$ cat src/rtl/vc_port_control_logic_if.sv
// Link, crossbar and switch-allocator signals of one VC input port.
interface vc_port_control_logic_if #(
  parameter int unsigned DATA_WIDTH    = 16,
  parameter int unsigned VC_W          = 1,
  parameter int unsigned REQUEST_WIDTH = 3
);
  logic                     valid_in;
  logic                     ready_in;
  logic [DATA_WIDTH-1:0]    data_in;
  logic                     valid_out;
  logic                     ready_out;
  logic [DATA_WIDTH-1:0]    data_out;
  logic [VC_W-1:0]          vc_out;
  logic [REQUEST_WIDTH-1:0] dir_out;
  logic                     routeReserveRequestValid;
  logic [REQUEST_WIDTH-1:0] routeReserveRequest;
  logic                     routeReserveStatus;
  logic                     routeRelieve;
  logic [REQUEST_WIDTH-1:0] relieveDirection;
  logic                     protocol_error;

  modport slave (
    input  valid_in, data_in, ready_out, routeReserveStatus,
    output ready_in, valid_out, data_out, vc_out, dir_out,
           routeReserveRequestValid, routeReserveRequest,
           routeRelieve, relieveDirection, protocol_error
  );

  modport master (
    output valid_in, data_in, ready_out, routeReserveStatus,
    input  ready_in, valid_out, data_out, vc_out, dir_out,
           routeReserveRequestValid, routeReserveRequest,
           routeRelieve, relieveDirection, protocol_error
  );
endinterface

$ cat src/rtl/vc_port_control_logic.sv
// VC input-port controller: per-VC FIFOs, XY routing on heads, round-robin
// route-request and output arbitration.
module vc_port_control_logic #(
  parameter int unsigned DATA_WIDTH    = 16,
  parameter int unsigned TYPE_WIDTH    = 2,
  parameter int unsigned NUM_VC        = 2,
  parameter int unsigned FIFO_DEPTH    = 4,
  parameter int unsigned COORD_W       = 2,
  parameter int unsigned X_POS         = 0,
  parameter int unsigned Y_POS         = 0,
  parameter int unsigned REQUEST_WIDTH = 3
) (
  input logic                    clk,
  input logic                    rst,
  vc_port_control_logic_if.slave bus
);
  localparam int unsigned VC_W  = $clog2(NUM_VC);
  localparam int unsigned PTR_W = $clog2(FIFO_DEPTH);
  localparam int unsigned CNT_W = PTR_W + 1;

  localparam logic [TYPE_WIDTH-1:0] T_HEAD   = TYPE_WIDTH'(0);
  localparam logic [TYPE_WIDTH-1:0] T_TAIL   = TYPE_WIDTH'(2);
  localparam logic [TYPE_WIDTH-1:0] T_SINGLE = TYPE_WIDTH'(3);

  localparam logic [REQUEST_WIDTH-1:0] DIR_N = REQUEST_WIDTH'(0);
  localparam logic [REQUEST_WIDTH-1:0] DIR_S = REQUEST_WIDTH'(1);
  localparam logic [REQUEST_WIDTH-1:0] DIR_W = REQUEST_WIDTH'(2);
  localparam logic [REQUEST_WIDTH-1:0] DIR_E = REQUEST_WIDTH'(3);
  localparam logic [REQUEST_WIDTH-1:0] DIR_L = REQUEST_WIDTH'(4);

  typedef enum logic [1:0] {
    ST_IDLE   = 2'd0,
    ST_ROUTE  = 2'd1,
    ST_ACTIVE = 2'd2
  } vc_state_e;

  function automatic logic is_head(input logic [TYPE_WIDTH-1:0] t);
    return (t == T_HEAD) || (t == T_SINGLE);
  endfunction

  function automatic logic is_last(input logic [TYPE_WIDTH-1:0] t);
    return (t == T_TAIL) || (t == T_SINGLE);
  endfunction

  function automatic logic [REQUEST_WIDTH-1:0] xy_route(input logic [COORD_W-1:0] dx,
                                                        input logic [COORD_W-1:0] dy);
    if (dx > COORD_W'(X_POS))      return DIR_E;
    else if (dx < COORD_W'(X_POS)) return DIR_W;
    else if (dy > COORD_W'(Y_POS)) return DIR_S;
    else if (dy < COORD_W'(Y_POS)) return DIR_N;
    else                           return DIR_L;
  endfunction

  vc_state_e                r_state     [NUM_VC];
  vc_state_e                w_state_nxt [NUM_VC];
  logic [REQUEST_WIDTH-1:0] r_dir       [NUM_VC];
  logic [REQUEST_WIDTH-1:0] w_dir_nxt   [NUM_VC];
  logic [DATA_WIDTH-1:0]    r_mem       [NUM_VC][FIFO_DEPTH];
  logic [PTR_W-1:0]         r_rd_ptr    [NUM_VC];
  logic [PTR_W-1:0]         r_wr_ptr    [NUM_VC];
  logic [CNT_W-1:0]         r_count     [NUM_VC];
  logic [CNT_W-1:0]         w_rcount    [NUM_VC];
  logic [DATA_WIDTH-1:0]    w_head      [NUM_VC];
  logic [DATA_WIDTH-1:0]    w_next      [NUM_VC];
  logic [NUM_VC-1:0]        r_fresh;
  logic [NUM_VC-1:0]        w_full;
  logic [NUM_VC-1:0]        w_avail;
  logic [NUM_VC-1:0]        w_avail2;
  logic [NUM_VC-1:0]        w_push_v;
  logic [NUM_VC-1:0]        w_pop;
  logic [VC_W-1:0]          w_vc_in;
  logic                     w_push;

  logic [VC_W-1:0]          r_out_ptr;
  logic [VC_W-1:0]          r_req_ptr;
  logic                     r_req_held;
  logic [VC_W-1:0]          r_req_vc;
  logic                     r_relieve;
  logic [REQUEST_WIDTH-1:0] r_relieve_dir;
  logic                     r_err;

  logic                     w_out_valid;
  logic [VC_W-1:0]          w_out_vc;
  logic                     w_req_valid;
  logic [VC_W-1:0]          w_req_vc;
  logic                     w_hs;
  logic                     w_grant;
  logic                     w_relieve;
  logic [REQUEST_WIDTH-1:0] w_relieve_dir;
  logic                     w_err_set;

  assign w_vc_in     = bus.data_in[DATA_WIDTH-TYPE_WIDTH-1 -: VC_W];
  assign bus.ready_in = !w_full[w_vc_in];
  assign w_push      = bus.valid_in && bus.ready_in;

  // A flit pushed last edge is counted for fullness but not yet readable.
  always_comb begin
    for (int v = 0; v < NUM_VC; v++) begin
      w_rcount[v] = r_count[v] - CNT_W'(r_fresh[v]);
      w_full[v]   = (r_count[v] == CNT_W'(FIFO_DEPTH));
      w_avail[v]  = (w_rcount[v] != '0);
      w_avail2[v] = (w_rcount[v] > CNT_W'(1));
      w_head[v]   = r_mem[v][r_rd_ptr[v]];
      w_next[v]   = r_mem[v][r_rd_ptr[v] + PTR_W'(1)];
    end
  end

  always_comb begin
    for (int v = 0; v < NUM_VC; v++) begin
      w_push_v[v] = w_push && (w_vc_in == VC_W'(v));
    end
  end

  // Arbitration and per-VC next state.
  always_comb begin
    w_state_nxt   = r_state;
    w_dir_nxt     = r_dir;
    w_pop         = '0;
    w_err_set     = 1'b0;
    w_relieve     = 1'b0;
    w_relieve_dir = '0;
    w_out_valid   = 1'b0;
    w_out_vc      = '0;
    w_req_valid   = 1'b0;
    w_req_vc      = '0;

    for (int i = 0; i < NUM_VC; i++) begin
      if (!w_out_valid && (r_state[VC_W'(r_out_ptr + VC_W'(i))] == ST_ACTIVE) &&
          w_avail[VC_W'(r_out_ptr + VC_W'(i))]) begin
        w_out_valid = 1'b1;
        w_out_vc    = VC_W'(r_out_ptr + VC_W'(i));
      end
    end

    if (r_req_held) begin
      w_req_valid = 1'b1;
      w_req_vc    = r_req_vc;
    end else begin
      for (int i = 0; i < NUM_VC; i++) begin
        if (!w_req_valid && (r_state[VC_W'(r_req_ptr + VC_W'(i))] == ST_ROUTE)) begin
          w_req_valid = 1'b1;
          w_req_vc    = VC_W'(r_req_ptr + VC_W'(i));
        end
      end
    end

    w_hs    = w_out_valid && bus.ready_out;
    w_grant = w_req_valid && bus.routeReserveStatus;

    for (int v = 0; v < NUM_VC; v++) begin
      case (r_state[v])
        ST_IDLE: begin
          if (w_avail[v]) begin
            if (is_head(w_head[v][DATA_WIDTH-1 -: TYPE_WIDTH])) begin
              w_state_nxt[v] = ST_ROUTE;
              w_dir_nxt[v]   = xy_route(w_head[v][COORD_W-1:0], w_head[v][2*COORD_W-1:COORD_W]);
            end else begin
              w_pop[v]  = 1'b1;
              w_err_set = 1'b1;
            end
          end
        end
        ST_ROUTE: begin
          if (w_grant && (w_req_vc == VC_W'(v))) w_state_nxt[v] = ST_ACTIVE;
        end
        ST_ACTIVE: begin
          if (w_hs && (w_out_vc == VC_W'(v))) begin
            w_pop[v] = 1'b1;
            if (is_last(w_head[v][DATA_WIDTH-1 -: TYPE_WIDTH])) begin
              w_relieve     = 1'b1;
              w_relieve_dir = r_dir[v];
              // A queued head behind the tail is routed on the same edge.
              if (w_avail2[v] && is_head(w_next[v][DATA_WIDTH-1 -: TYPE_WIDTH])) begin
                w_state_nxt[v] = ST_ROUTE;
                w_dir_nxt[v]   = xy_route(w_next[v][COORD_W-1:0],
                                          w_next[v][2*COORD_W-1:COORD_W]);
              end else begin
                w_state_nxt[v] = ST_IDLE;
              end
            end
          end
        end
        default: w_state_nxt[v] = ST_IDLE;
      endcase
    end
  end

  always_ff @(posedge clk or negedge rst) begin
    if (!rst) begin
      for (int v = 0; v < NUM_VC; v++) begin
        r_state[v] <= ST_IDLE;
        r_dir[v]   <= '0;
      end
    end else begin
      for (int v = 0; v < NUM_VC; v++) begin
        r_state[v] <= w_state_nxt[v];
        r_dir[v]   <= w_dir_nxt[v];
      end
    end
  end

  always_ff @(posedge clk or negedge rst) begin
    if (!rst) begin
      r_fresh <= '0;
      for (int v = 0; v < NUM_VC; v++) begin
        r_rd_ptr[v] <= '0;
        r_wr_ptr[v] <= '0;
        r_count[v]  <= '0;
      end
    end else begin
      r_fresh <= w_push_v;
      for (int v = 0; v < NUM_VC; v++) begin
        if (w_push_v[v]) r_wr_ptr[v] <= r_wr_ptr[v] + PTR_W'(1);
        if (w_pop[v])    r_rd_ptr[v] <= r_rd_ptr[v] + PTR_W'(1);
        if (w_push_v[v] && !w_pop[v])      r_count[v] <= r_count[v] + CNT_W'(1);
        else if (!w_push_v[v] && w_pop[v]) r_count[v] <= r_count[v] - CNT_W'(1);
      end
    end
  end

  always_ff @(posedge clk) begin
    if (w_push) r_mem[w_vc_in][r_wr_ptr[w_vc_in]] <= bus.data_in;
  end

  always_ff @(posedge clk or negedge rst) begin
    if (!rst) begin
      r_out_ptr     <= '0;
      r_req_ptr     <= '0;
      r_req_held    <= 1'b0;
      r_req_vc      <= '0;
      r_relieve     <= 1'b0;
      r_relieve_dir <= '0;
      r_err         <= 1'b0;
    end else begin
      if (w_hs)    r_out_ptr <= w_out_vc + VC_W'(1);
      if (w_grant) r_req_ptr <= w_req_vc + VC_W'(1);
      r_req_held    <= w_req_valid && !bus.routeReserveStatus;
      r_req_vc      <= w_req_vc;
      r_relieve     <= w_relieve;
      r_relieve_dir <= w_relieve_dir;
      r_err         <= r_err || w_err_set;
    end
  end

  assign bus.valid_out                = w_out_valid;
  assign bus.vc_out                   = w_out_vc;
  assign bus.data_out                 = w_out_valid ? w_head[w_out_vc] : '0;
  assign bus.dir_out                  = w_out_valid ? r_dir[w_out_vc] : '0;
  assign bus.routeReserveRequestValid = w_req_valid;
  assign bus.routeReserveRequest      = w_req_valid ? r_dir[w_req_vc] : '0;
  assign bus.routeRelieve             = r_relieve;
  assign bus.relieveDirection         = r_relieve_dir;
  assign bus.protocol_error           = r_err;
endmodule

$ cat src/flat_wrapper.sv
// flat-port wrapper written by rule: the top's interface ports become plain ports
module vc_port_control_logic_flat 
#(
  parameter int unsigned DATA_WIDTH    = 16,
  parameter int unsigned TYPE_WIDTH    = 2,
  parameter int unsigned NUM_VC        = 2,
  parameter int unsigned FIFO_DEPTH    = 4,
  parameter int unsigned COORD_W       = 2,
  parameter int unsigned X_POS         = 0,
  parameter int unsigned Y_POS         = 0,
  parameter int unsigned REQUEST_WIDTH = 3
)
  (clk, rst, bus_valid_in, bus_data_in, bus_ready_out, bus_routeReserveStatus, bus_ready_in, bus_valid_out, bus_data_out, bus_vc_out, bus_dir_out, bus_routeReserveRequestValid, bus_routeReserveRequest, bus_routeRelieve, bus_relieveDirection, bus_protocol_error);
  vc_port_control_logic_if #(.DATA_WIDTH(DATA_WIDTH), .VC_W(1), .REQUEST_WIDTH(REQUEST_WIDTH)) bus_i ();
  input logic clk;
  input logic rst;
  input wire logic [$bits(bus_i.valid_in)-1:0] bus_valid_in;
  input wire logic [$bits(bus_i.data_in)-1:0] bus_data_in;
  input wire logic [$bits(bus_i.ready_out)-1:0] bus_ready_out;
  input wire logic [$bits(bus_i.routeReserveStatus)-1:0] bus_routeReserveStatus;
  output wire logic [$bits(bus_i.ready_in)-1:0] bus_ready_in;
  output wire logic [$bits(bus_i.valid_out)-1:0] bus_valid_out;
  output wire logic [$bits(bus_i.data_out)-1:0] bus_data_out;
  output wire logic [$bits(bus_i.vc_out)-1:0] bus_vc_out;
  output wire logic [$bits(bus_i.dir_out)-1:0] bus_dir_out;
  output wire logic [$bits(bus_i.routeReserveRequestValid)-1:0] bus_routeReserveRequestValid;
  output wire logic [$bits(bus_i.routeReserveRequest)-1:0] bus_routeReserveRequest;
  output wire logic [$bits(bus_i.routeRelieve)-1:0] bus_routeRelieve;
  output wire logic [$bits(bus_i.relieveDirection)-1:0] bus_relieveDirection;
  output wire logic [$bits(bus_i.protocol_error)-1:0] bus_protocol_error;
  assign bus_i.valid_in = bus_valid_in;
  assign bus_i.data_in = bus_data_in;
  assign bus_i.ready_out = bus_ready_out;
  assign bus_i.routeReserveStatus = bus_routeReserveStatus;
  assign bus_ready_in = bus_i.ready_in;
  assign bus_valid_out = bus_i.valid_out;
  assign bus_data_out = bus_i.data_out;
  assign bus_vc_out = bus_i.vc_out;
  assign bus_dir_out = bus_i.dir_out;
  assign bus_routeReserveRequestValid = bus_i.routeReserveRequestValid;
  assign bus_routeReserveRequest = bus_i.routeReserveRequest;
  assign bus_routeRelieve = bus_i.routeRelieve;
  assign bus_relieveDirection = bus_i.relieveDirection;
  assign bus_protocol_error = bus_i.protocol_error;
  vc_port_control_logic #(.DATA_WIDTH(DATA_WIDTH), .TYPE_WIDTH(TYPE_WIDTH), .NUM_VC(NUM_VC), .FIFO_DEPTH(FIFO_DEPTH), .COORD_W(COORD_W), .X_POS(X_POS), .Y_POS(Y_POS), .REQUEST_WIDTH(REQUEST_WIDTH)) u_core (.clk(clk), .rst(rst), .bus(bus_i));
endmodule
$ cat config.mk
export PLATFORM = ihp-sg13g2
export DESIGN_NAME = vc_port_control_logic_flat
export DESIGN_NICKNAME = d
export VERILOG_FILES = /design/src/rtl/vc_port_control_logic_if.sv /design/src/rtl/vc_port_control_logic.sv /design/src/flat_wrapper.sv
export SDC_FILE = /design/constraint.sdc
export NUM_CORES = 1
export LEC_CHECK = 0
export ABC_CLOCK_PERIOD_IN_PS = 1800
export BUFFER_PORTS_ARGS = -buffer_cell sg13g2_buf_2
export CAP_MARGIN = 20
export CORE_MARGIN = 20
export CORE_UTILIZATION = 60
export DETAILED_ROUTE_END_ITERATION = 10
export PLACE_DENSITY_LB_ADDON = 0.1
export SLEW_MARGIN = 20
export SYNTH_ARGS = -nofsm -noshare
export SYNTH_HDL_FRONTEND = slang
export SYNTH_SLANG_ARGS = --single-unit
export TNS_END_PERCENT = 30
$ cat constraint.sdc
create_clock -name clk -period 1.8 [get_ports clk]
set_input_delay 0.45 -clock clk [delete_from_list [all_inputs] [get_ports clk]]
set_output_delay 0.45 -clock clk [all_outputs]
set_load 0.02 [all_outputs]
==> results of run 1 <==
## routing by layer
layer | up-vias | routed length, um
Metal3 | 154 | 11500
Metal5 | - | 0
Metal1 | 2872 | -
Metal2 | 2674 | 14400
Metal4 | 0 | 1070
## how the worst min path moves through the flow
stage	from	endpoint	slack, ns	cells past startpoint
floorplan	u_core.r_mem[0][45]$_DFFE_PP_	u_core.r_mem[0][45]$_DFFE_PP_	0.25	1
global placement	u_core.r_mem[0][45]$_DFFE_PP_	u_core.r_mem[0][45]$_DFFE_PP_	0.26	1
detailed placement	u_core.r_mem[0][61]$_DFFE_PP_	u_core.r_mem[0][61]$_DFFE_PP_	0.27	1
CTS	bus_routeReserveStatus	u_core.r_req_held$_DFF_PN0_	0.23	2
global route	bus_routeReserveStatus	u_core.r_req_held$_DFF_PN0_	0.22	2
finish	bus_routeReserveStatus	u_core.r_req_held$_DFF_PN0_	0.25	2
## placed cells by master, fill, tap and decap left out, types with 5 or more instances in the layout
cell type	count
dfrbpq_1	159
tiehi	128
mux2_1	123
buf_2	57
buf_1	54
buf_8	49
mux4_1	38
nand2_1	35
o21ai_1	30
inv_1	24
nor2_1	21
nor3_1	18
buf_16	17
xnor2_1	15
nand2b_1	15
a21oi_1	15
nand3_1	12
a21o_1	12
nand2_2	10
buf_4	10
a21oi_2	8
or2_1	8
nor2b_1	7
a221oi_1	6
xor2_1	6
nor2_2	5
a22oi_1	5
nand3b_1	5
## power by group
| group | internal (mW) | total (mW) | switching [mW] |
|---|---|---|---|
| Sequential | 7.27 | 8.06 | 0.785 |
| Clock | 2.64 | 3.82 | 1.18 |
| Combinational | 3.36 | 6.16 | 2.80 |
| Total | 13.3 | 18.0 | 4.77 |
## flip-flops by register name, summed over array words and instances, names as in the netlist
register	count
u_core.r_mem	128
u_core.r_req_held	1
u_core.r_wr_ptr	4
u_core.r_rd_ptr	4
u_core.bus.protocol_error	1
u_core.r_count	6
u_core.r_req_ptr	1
u_core.r_out_ptr	1
u_core.r_fresh	2
u_core.r_state	4
u_core.bus.routeRelieve	1
u_core.bus.relieveDirection	3
u_core.r_req_vc	1
u_core.r_dir	6
## synth_stat cells (all sizes together) (8+ instances only)
master | n | area [um^2]
a21oi | 23 | 220
dfrbpq | 163 | 7990
o21ai | 30 | 272
a21o | 12 | 152
xnor2 | 15 | 218
mux4 | 38 | 1450
nand2b | 15 | 136
nand3 | 12 | 109
or2 | 8 | 72.6
nand2 | 45 | 327
nor2b | 9 | 81.6
inv | 23 | 132
mux2 | 123 | 2230
nor2 | 26 | 189
nor3 | 22 | 214
buf | 59 | 577
## metrics by stage
stage	hold WS, ns	power [mW]	setup slack, ns	TNS [ns]	utilization, %
detailed placement	0.268	13.6	0.0514	0	68.7
global route	0.220	18.8	-0.284	-5.54	77.0
global placement	0.264	13.4	0.0932	0	68.7
finish	0.248	18.0	-0.182	-3.14	77.0
CTS	0.227	17.9	-0.145	-3.15	76.7
floorplan	0.254	12.0	0.123	0	-
## cell families (layout without fill, tap and decap cells)
family	count (synthesis)	in the layout	synth area share, %
AO/OA/AOI/OAI	76	76	5.32
AND/OR/NAND/NOR	151	151	8.71
buffers and inverters	82	213	4.81
flip-flops	163	163	54.1
multiplexers	161	161	24.9
other	1	128	0.0492
XOR/XNOR	21	21	2.07
## worst register-to-register path: stages (launching register included)
cell and delay [ns]:
dfrbpq_2 0.18, xnor2_1 0.11, buf_1 0.08, buf_1 0.06, buf_1 0.06, buf_1 0.07, buf_1 0.06, buf_1 0.06
buf_1 0.06, buf_1 0.06, buf_2 0.09, a21oi_2 0.09, and3_2 0.18, o21ai_1 0.10, o21ai_1 0.14, xor2_1 0.13
## area by class of cell
| type | instances | area [um^2] |
|---|---|---|
| clock buffer | 49 | 1500 |
| clock inverter | 3 | 16.3 |
| fill | 911 | 5450 |
| inverter | 23 | 132 |
| multi-input combinational | 409 | 6160 |
| sequential | 163 | 7990 |
| tie | 128 | 929 |
| timing repair buffer | 138 | 1480 |
## repair_timing
| item | CTS | global route |
|---|---|---|
| gates resized for setup | 43 | 17 |
| setup buffers | 21 | 2 |
| endpoints found under the setup margin | 24 | 35 |
| pin swaps | 9 | 6 |
==> summary.md, run 1 <==
| Metric | Value |
|---|---|
| Final WL | `27.0 mm` |
| Clock Tree Buf Depth | `3` |
| R2R Setup Slk | `0.13 ns` |
| Final HPWL DP | `20.1 mm` |
| Crit path max fanout | `8` |
| Final Cell Area | `18200 um^2` |
| Layout cell share with drive strength beyond 1 | `18.5%` |
| Largest net degree at the start of global routing | `17` |
| RSZ-0062 raised after global routing | `true` |
| TritonCTS clock tree | `done` |
| Syn avg cell area | `22.5 um^2` |
| Final setup viols | `23` |
| Seq/Total Area, Yosys | `54.1%` |
| CP cell instances | `xnor2_1 -> buf_1 -> a21oi_2 -> a221oi_1 -> buf_2 -> buf_8 -> buf_16 -> a22oi_1 -> inv_1 -> buf_2` |
| Initial antenna violation count | `0` |
| PnR worst setup slack | `-0.182 ns` |
| CP most frequent cell | `buf_2` |
| Die Y | `197 um` |
| FF-to-FF End | `u_core.r_count[4]$_DFFE_PN0P_` |
| Kind of cell adding the most delay to the critical path | `buffers and inverters` |
| Outcome | `complete, but fails checks` |
| Slowest stage cell, crit path | `dfrbpq_2` |
| DR vias | `5700` |
| Remaining DRCs | `0` |
| Yosys warns | `1` |
| Initial Utilization | `62.4%` |
| Die X | `197 um` |
| Tap Cells | `0` |
| Setup CP Type | `register to primary output` |
| CTS Hold Bufs | `0` |
| Routed vias/inst | `6.24` |
| ANT nets after route | `0` |
| Cell count after synthesis | `655` |
| Tightest Pin Transition | `0.325 ns` |
| Area of the die | `38700 um^2` |
| WP buf/inv | `6` |
| WP data required | `1.35 ns` |
| Post-Syn Area | `14800 um^2` |
| Htree depth | `5` |
| Worst setup path endpoint | `bus_data_out[10]` |
| Metal4 Usage GRT | `0.377%` |
| Rel. slew slack | `87.0%` |
| Fin crit period | `1.98 ns` |
| Crit path depth | `10` |
| Critical path endpoint category | `primary output` |
| I/O Buffers | `51` |
| Primary FF master, synth | `dfrbpq_1` |
| Netlist cell types | `31` |
| Max frequency | `0.505 GHz` |
| Worst IR Drop VDD | `14.7 mV` |
| TritonRoute pass-1 iters | `5` |
| GRT Metal2 Usage | `24.0%` |
| Pleak | `492 nW` |
| CTS Buf Count | `49` |
| Layout net count | `933` |
| I/O pins | `52` |
| GP Congestion | `0.503` |
| Worst-Skew Late Latency | `0.37 ns` |
| Failing checks | `fanout limit, setup timing` |
| Total GRT Usage | `9.45%` |
| Root Buffer | `buf_8` |
| Worst Hold Class | `input pin to register` |
| Grt total ovfl | `0` |
| P&R area growth vs syn | `23.4%` |
| Post-route insts no fill | `913` |
| FP Rows | `40` |
| CP Launch Type | `register` |
| Layout Skew | `0.00492 ns` |
| Vias in the first global route | `6090` |
| Setup crit start | `u_core.r_count[3]$_DFFE_PN0P_` |
| Routed wire per std cell | `29.5 um` |
| # diodes | `0` |
| Metal3 GRT Util | `14.6%` |
| Number of synthesized register bits | `163` |
| Worst path max stage delay | `0.19 ns` |
| Max-fanout violation count | `1` |
| Placed cell count | `844` |
| Most used routing layer | `Metal2` |
| Clock slew at reported path FFs | `0.03 ns` |
| Final period util | `110%` |
| Iter 0 DRT Violations | `238` |
| Max Slew Vio Count | `0` |
| Final Hold Fails | `0` |
| Core footprint | `23700 um^2` |
| Area post-placement | `16200 um^2` |
| Critical path arrival | `1.53 ns` |
| Clk sinks | `163` |
| RR Startpoint | `u_core.r_count[3]$_DFFE_PN0P_` |
| R2R cell count | `15` |
| Global-route wire length before repair | `42.3 mm` |
| Max Cap Viol | `0` |
| Power density cells | `990 nW/um^2` |
Note: power is estimated with default switching activity, not from simulation.
==> inputs of run 2 (changes only) <==
--- a/config.mk
+++ b/config.mk
@@ -5,10 +5,11 @@
 export SDC_FILE = /design/constraint.sdc
 export NUM_CORES = 1
 export LEC_CHECK = 0
+export ABC_AREA = 1
 export ABC_CLOCK_PERIOD_IN_PS = 1800
 export BUFFER_PORTS_ARGS = -buffer_cell sg13g2_buf_2
 export CAP_MARGIN = 20
-export CORE_MARGIN = 20
+export CORE_MARGIN = 18
 export CORE_UTILIZATION = 60
 export DETAILED_ROUTE_END_ITERATION = 10
 export PLACE_DENSITY_LB_ADDON = 0.1
==> run 2 against run 1 <==
The flow still finishes with violations (fanout limit, setup timing); cell count is 44% higher; first-iteration DRC count is 110% higher; global-route usage is 1.7 points higher; hold slack worse by 0.018 ns; critical endpoint is now bus_data_out[0]; largest power group unchanged; highest routed layer is now Metal5.
==> summary.md, run 2 <==
| Metric | Value |
|---|---|
| Final setup viols | `20` |
| P&R area growth vs syn | `26.3%` |
| Final WL | `30.6 mm` |
| Core footprint | `24500 um^2` |
| Pre-CTS setup slack | `0.0234 ns` |
| GP Congestion | `0.536` |
| CP cell instances | `xnor2_1 -> buf_2 -> nand2_2 -> nand3_1 -> nand2_2 -> buf_4 -> buf_8 -> buf_8 -> o21ai_1 -> a21oi_2 -> buf_8` |
| Max Cap Viol | `0` |
| Cell count after synthesis | `1014` |
| Yosys warns | `1` |
| Layout cell share with drive strength beyond 1 | `15.1%` |
| Final Hold Fails | `0` |
| Post-synth top cells | `nand2_1 (218), o21ai_1 (164), dfrbpq_1 (163)` |
| Worst hold slack | `0.231 ns` |
| Primary FF master, synth | `dfrbpq_1` |
| Worst IR Drop VDD | `17.7 mV` |
| Rel. slew slack | `83.9%` |
| Max Slew Vio Count | `0` |
| Layout Skew | `0.00485 ns` |
| CTS Buf Count | `49` |
| Htree depth | `5` |
| Worst Hold Class | `input pin to register` |
| Initial antenna violation count | `0` |
| Total GRT Usage | `11.2%` |
| Tap Cells | `0` |
| Netlist cell types | `30` |
| Wl on Metal2 | `16.2 mm` |
| Global-route wire length before repair | `48.4 mm` |
| Vias in the first global route | `7512` |
| I/O Buffers | `51` |
| Worst-Skew Late Latency | `0.37 ns` |
| Comb power frac | `32.6%` |
| Most common cell after layout, fill and taps aside | `nand2_1` |
| Number of flip-flops in the largest register | `128` |
| TritonRoute pass-1 iters | `4` |
| Multi-input logic area | `5980 um^2` |
| Fin crit period | `2.03 ns` |
| CP most frequent cell | `buf_8` |
| Yosys top cell area share | `53.2%` |
| Failing checks | `fanout limit, setup timing` |
| Internal power | `12.1 mW` |
| Tightest Pin Transition | `0.403 ns` |
| Routed wire per std cell | `23.3 um` |
| Final period util | `113%` |
| Psw | `5.21 mW` |
| Switching part of the total | `30.1%` |
| Seq pwr share | `45.2%` |
| Worst path max stage delay | `0.19 ns` |
| Clock slew at reported path FFs | `0.02 ns` |
| Finished Core Util | `77.5%` |
| RSZ-0062 raised after global routing | `true` |
| Outcome | `complete, but fails checks` |
| Max-fanout violation count | `1` |
| PnR worst setup slack | `-0.227 ns` |
| Clock Power Share | `22.2%` |
| Area of the die | `37700 um^2` |
| Synth top area cells | `dfrbpq_1 (53%), nand2_1 (11%), o21ai_1 (9.9%), a21oi_1 (4.5%), inv_1 (4.4%)` |
| Die Y | `194 um` |
| Root Buffer | `buf_8` |
| I/O pins | `52` |
| Die X | `194 um` |
| DR WL Metal3 | `12.8 mm` |
| Reg area | `8000 um^2` |
| Metal4 WL | `1.54 mm` |
| Crit path max fanout | `7` |
| Max frequency | `0.493 GHz` |
| WP data required | `1.35 ns` |
| Layout fillers | `1097` |
| Critical path endpoint category | `primary output` |
| Clk sinks | `163` |
| Final HPWL DP | `22.5 mm` |
| Slowest stage cell, crit path | `dfrbpq_2` |
| Syn avg cell area | `14.8 um^2` |
| Routed vias/inst | `5.77` |
| Most frequent cell after synthesis | `nand2_1` |
| Iter 0 DRT Violations | `503` |
| Largest net degree at the start of global routing | `17` |
| Seq/Total Area, Yosys | `53.2%` |
| TritonCTS clock tree | `done` |
| Number of synthesized register bits | `163` |
| Remaining DRCs | `0` |
| Grt total ovfl | `0` |
| Pleak | `471 nW` |
| Post-Syn Area | `15000 um^2` |
| Most frequent cells in the layout | `nand2_1 (211), o21ai_1 (164), dfrbpq_1 (156)` |
| Clock Tree Buf Depth | `3` |
| Critical path arrival | `1.58 ns` |
| Initial Utilization | `61.4%` |
| Setup CP Type | `register to primary output` |
| Layout net count | `1334` |
| # diodes | `0` |
| Area leader, netlist | `dfrbpq_1` |
| CP Launch Type | `register` |
| Power density cells | `911 nW/um^2` |
| ANT nets after route | `0` |
| FP Rows | `41` |
| DR vias | `7588` |
[run 2: power groups by stage]
stage	combinational (mW)	clock, mW	sequential [mW]
floorplan	3.52	0	7.59
global placement	4.80	0	7.78
detailed placement	4.95	0	7.81
CTS	5.42	3.86	7.80
global route	6.27	4.03	7.93
finish	5.63	3.84	7.80
[run 2: cells by family (layout without fill, tap and decap cells)]
group	after synthesis	in the layout	share of synthesized area (%)
AND/OR/NAND/NOR	386	386	20.5
XOR/XNOR	15	15	1.45
multiplexers	2	2	0.242
AO/OA/AOI/OAI	270	270	16.9
other	1	128	0.0483
buffers and inverters	177	350	7.67
flip-flops	163	163	53.2
[run 2: cell type report]
class	count	area share (%)
inverters	129	3.85
clock buffers	49	7.93
flip-flops and latches	163	42.2
repair buffers	169	9.53
clock inverters	3	0.0861
multi-input cells	673	31.5
tie cells	128	4.90
[run 2: worst paths after layout]
path                                                 from                              to  slack, ns  depth (start not counted)
hold / removal                     bus_routeReserveStatus     u_core.r_req_held$_DFF_PN0_       0.23                          2
setup / recovery            u_core.r_count[3]$_DFFE_PN0P_                 bus_data_out[0]      -0.23                         11
setup reg to reg           u_core.r_rd_ptr[0]$_DFFE_PN0P_   u_core.r_count[1]$_DFFE_PN0P_       0.14                         12
min in group asynchronous                             rst   u_core.r_count[4]$_DFFE_PN0P_       0.34                          1
max in group asynchronous                             rst  u_core.r_rd_ptr[1]$_DFFE_PN0P_       1.08                          3
hold reg to reg             u_core.r_mem[0][13]$_DFFE_PP_   u_core.r_mem[0][13]$_DFFE_PP_       0.28                          1
[run 2: repair_timing]
item | in CTS | in global routing
hold buffers | 0 | 0
endpoints found under the setup margin | 24 | 32
hold endpoints to repair | 0 | 0
pin swaps | 18 | 7
setup buffers | 24 | 7
resized for setup | 51 | 15
[run 2: stage by stage]
stage,instance area (um^2),power [mW],std cells,TNS (ns)
6_report,19000,17.3,1314,-3.49
3_3_place_gp,16900,12.6,1238,0
5_1_grt,19000,18.2,1314,-5.67
3_5_place_dp,16900,12.8,1239,0
2_1_floorplan,15900,11.1,1141,0
4_1_cts,18900,17.1,1315,-2.26
[run 2: metal layers]
layer	vias to the layer above	GRT usage, %	part of all wire [%]
Metal2	3427	29.0	53
Metal4	3	0.0591	5.0
Metal3	236	16.8	42
Metal5	-	0	0.059
Metal1	3922	-	-
[run 2: critical path: cells and delay by family, from the launching register on]
family	cells	cell delay, ns
buffers and inverters	5	0.46
DFF	1	0.19
AOI/OAI and AO/OA	2	0.20
and+or+nand+nor	3	0.27
xor gates and xnor gates	1	0.11
==> inputs of run 3 (changes only) <==
--- a/config.mk
+++ b/config.mk
@@ -12,7 +12,7 @@
 export CORE_MARGIN = 18
 export CORE_UTILIZATION = 60
 export DETAILED_ROUTE_END_ITERATION = 10
-export PLACE_DENSITY_LB_ADDON = 0.1
+export PLACE_DENSITY = 0.8
 export SLEW_MARGIN = 20
 export SYNTH_ARGS = -nofsm -noshare
 export SYNTH_HDL_FRONTEND = slang
==> run 3 against run 2 <==
The flow still finishes with violations (fanout limit, setup timing); via count is 2.8% higher; sequential cell count is the same; sequential share of layout area is essentially flat; critical path type unchanged; largest cell class unchanged.
==> summary.md, run 3 (synthesis results as in run 2) <==
| Metric | Value |
|---|---|
| Pre-CTS setup slack | `0.0608 ns` |
| Vias in the first global route | `7556` |
| RSZ-0062 raised after global routing | `true` |
| Largest net degree at the start of global routing | `17` |
| Max-fanout violation count | `1` |
| Clock Tree Buf Depth | `3` |
| Final period util | `109%` |
| TritonRoute pass-1 iters | `5` |
| Global-route wire length before repair | `49.1 mm` |
| Final Hold Fails | `0` |
| WP buf/inv | `4` |
| WP data required | `1.35 ns` |
| DR vias | `7803` |
| TritonCTS clock tree | `done` |
| Layout cell share with drive strength beyond 1 | `14.6%` |
| Final WL | `31.2 mm` |
| Power density cells | `911 nW/um^2` |
| Most frequent cells in the layout | `nand2_1 (212), o21ai_1 (164), dfrbpq_1 (156)` |
| Clk sinks | `163` |
| Area of the die | `37700 um^2` |
| Max Slew Vio Count | `0` |
| I/O pins | `52` |
| I/O Buffers | `51` |
| Layout fillers | `995` |
| FP Rows | `41` |
| Worst IR Drop VDD | `10.4 mV` |
| Finished Core Util | `77.5%` |
| Root Buffer | `buf_8` |
| Tightest Pin Transition | `0.358 ns` |
| Iter 0 DRT Violations | `620` |
| Tap Cells | `0` |
| Die Y | `194 um` |
| CTS Buf Count | `49` |
| Layout net count | `1341` |
| Layout Skew | `0.00576 ns` |
| Most common cell after layout, fill and taps aside | `nand2_1` |
| Power Total | `17.3 mW` |
| Initial antenna violation count | `0` |
| GP Congestion | `0.545` |
| Worst-Skew Late Latency | `0.37 ns` |
| Failing checks | `fanout limit, setup timing` |
| Critical path endpoint category | `primary output` |
| Fin crit period | `1.97 ns` |
| Rel. slew slack | `85.7%` |
| Setup TNS | `-2.64 ns` |
| Initial Utilization | `61.4%` |
| Max Cap Viol | `0` |
| ANT nets after route | `0` |
| Final setup viols | `20` |
| Slowest stage cell, crit path | `dfrbpq_2` |
| Total GRT Usage | `11.3%` |
| CP Launch Type | `register` |
| Worst Hold Class | `input pin to register` |
| Core footprint | `24500 um^2` |
| Final HPWL DP | `22.3 mm` |
| Htree depth | `5` |
| Critical path arrival | `1.52 ns` |
| Worst hold slack | `0.228 ns` |
| Routed vias/inst | `5.91` |
| Pleak | `487 nW` |
| Die X | `194 um` |
| R2R Setup Slk | `0.12 ns` |
| Final Cell Area | `19000 um^2` |
| P&R area growth vs syn | `26.2%` |
| Worst path max stage delay | `0.19 ns` |
| CP cell instances | `xnor2_1 -> buf_1 -> nand2_2 -> nand3_1 -> nand2_2 -> inv_4 -> buf_8 -> nor3_2 -> or2_1 -> buf_8` |
| Setup CP Type | `register to primary output` |
| Crit path max fanout | `5` |
| Number of flip-flops in the largest register | `128` |
| Routed wire per std cell | `23.7 um` |
| Clock slew at reported path FFs | `0.02 ns` |
| Outcome | `complete, but fails checks` |
| Remaining DRCs | `0` |
| Kind of cell adding the most delay to the critical path | `simple AND/OR/NAND/NOR gates` |
| PnR worst setup slack | `-0.168 ns` |
| Placed cell count | `1239` |
| Post-route insts no fill | `1321` |
| Area post-placement | `16800 um^2` |
| Grt total ovfl | `0` |
| Max frequency | `0.508 GHz` |
| # diodes | `0` |
-- run 3: changes by cell type in the layout (fill, tap and decap cells not counted), moves of 2 or more --
cell,previous run,this run
buf_2,61,58
buf_1,78,91
buf_8,54,50
nor2_2,12,10
nor2_1,38,40
inv_1,121,119
-- run 3: repair_timing --
action                     CTS  global route
pin swaps                   21            13
setup buffers               25            11
resized for setup           53            17
setup endpoints to repair   24            30
hold buffers                 0             0
-- run 3: worst paths after layout --
check,startpoint,depth (start not counted),endpoint
max in group asynchronous,rst,3,u_core.r_rd_ptr[0]$_DFFE_PN0P_
setup reg to reg,u_core.r_fresh[0]$_DFF_PN0_,16,u_core.r_count[3]$_DFFE_PN0P_
setup / recovery,u_core.r_fresh[0]$_DFF_PN0_,10,bus_data_out[10]
hold reg to reg,u_core.r_req_ptr$_DFFE_PN0P_,2,u_core.r_req_ptr$_DFFE_PN0P_
min in group asynchronous,rst,1,u_core.bus.relieveDirection[2]$_DFF_PN0_
hold / removal,bus_routeReserveStatus,2,u_core.r_req_held$_DFF_PN0_
-- run 3: layout make-up --
| type | instances | area, um^2 | share of cell area, % |
|---|---|---|---|
| tie cells | 128 | 929 | 4.90 |
| clock inverters | 3 | 16.3 | 0.0861 |
| clock buffers | 49 | 1500 | 7.93 |
| repair buffers | 176 | 1790 | 9.47 |
| inverters | 129 | 737 | 3.89 |
| multi-input cells | 673 | 5980 | 31.5 |
| flip-flops and latches | 163 | 8000 | 42.2 |
-- run 3: where the power goes --
part,internal (mW),switching [mW]
registers,7.17,0.648
logic,2.21,3.41
clock network,2.64,1.20
total,12.0,5.26
-- run 3: routing by layer --
| layer | wire length [um] | part of all wire, % | vias to the layer above | track usage, % |
|---|---|---|---|---|
| Metal1 | - | - | 3936 | - |
| Metal2 | 16200 | 52 | 3544 | 30.0 |
| Metal3 | 13000 | 42 | 320 | 16.6 |
| Metal4 | 2020 | 6.5 | 3 | 0.177 |
| Metal5 | 22 | 0.070 | - | 0 |
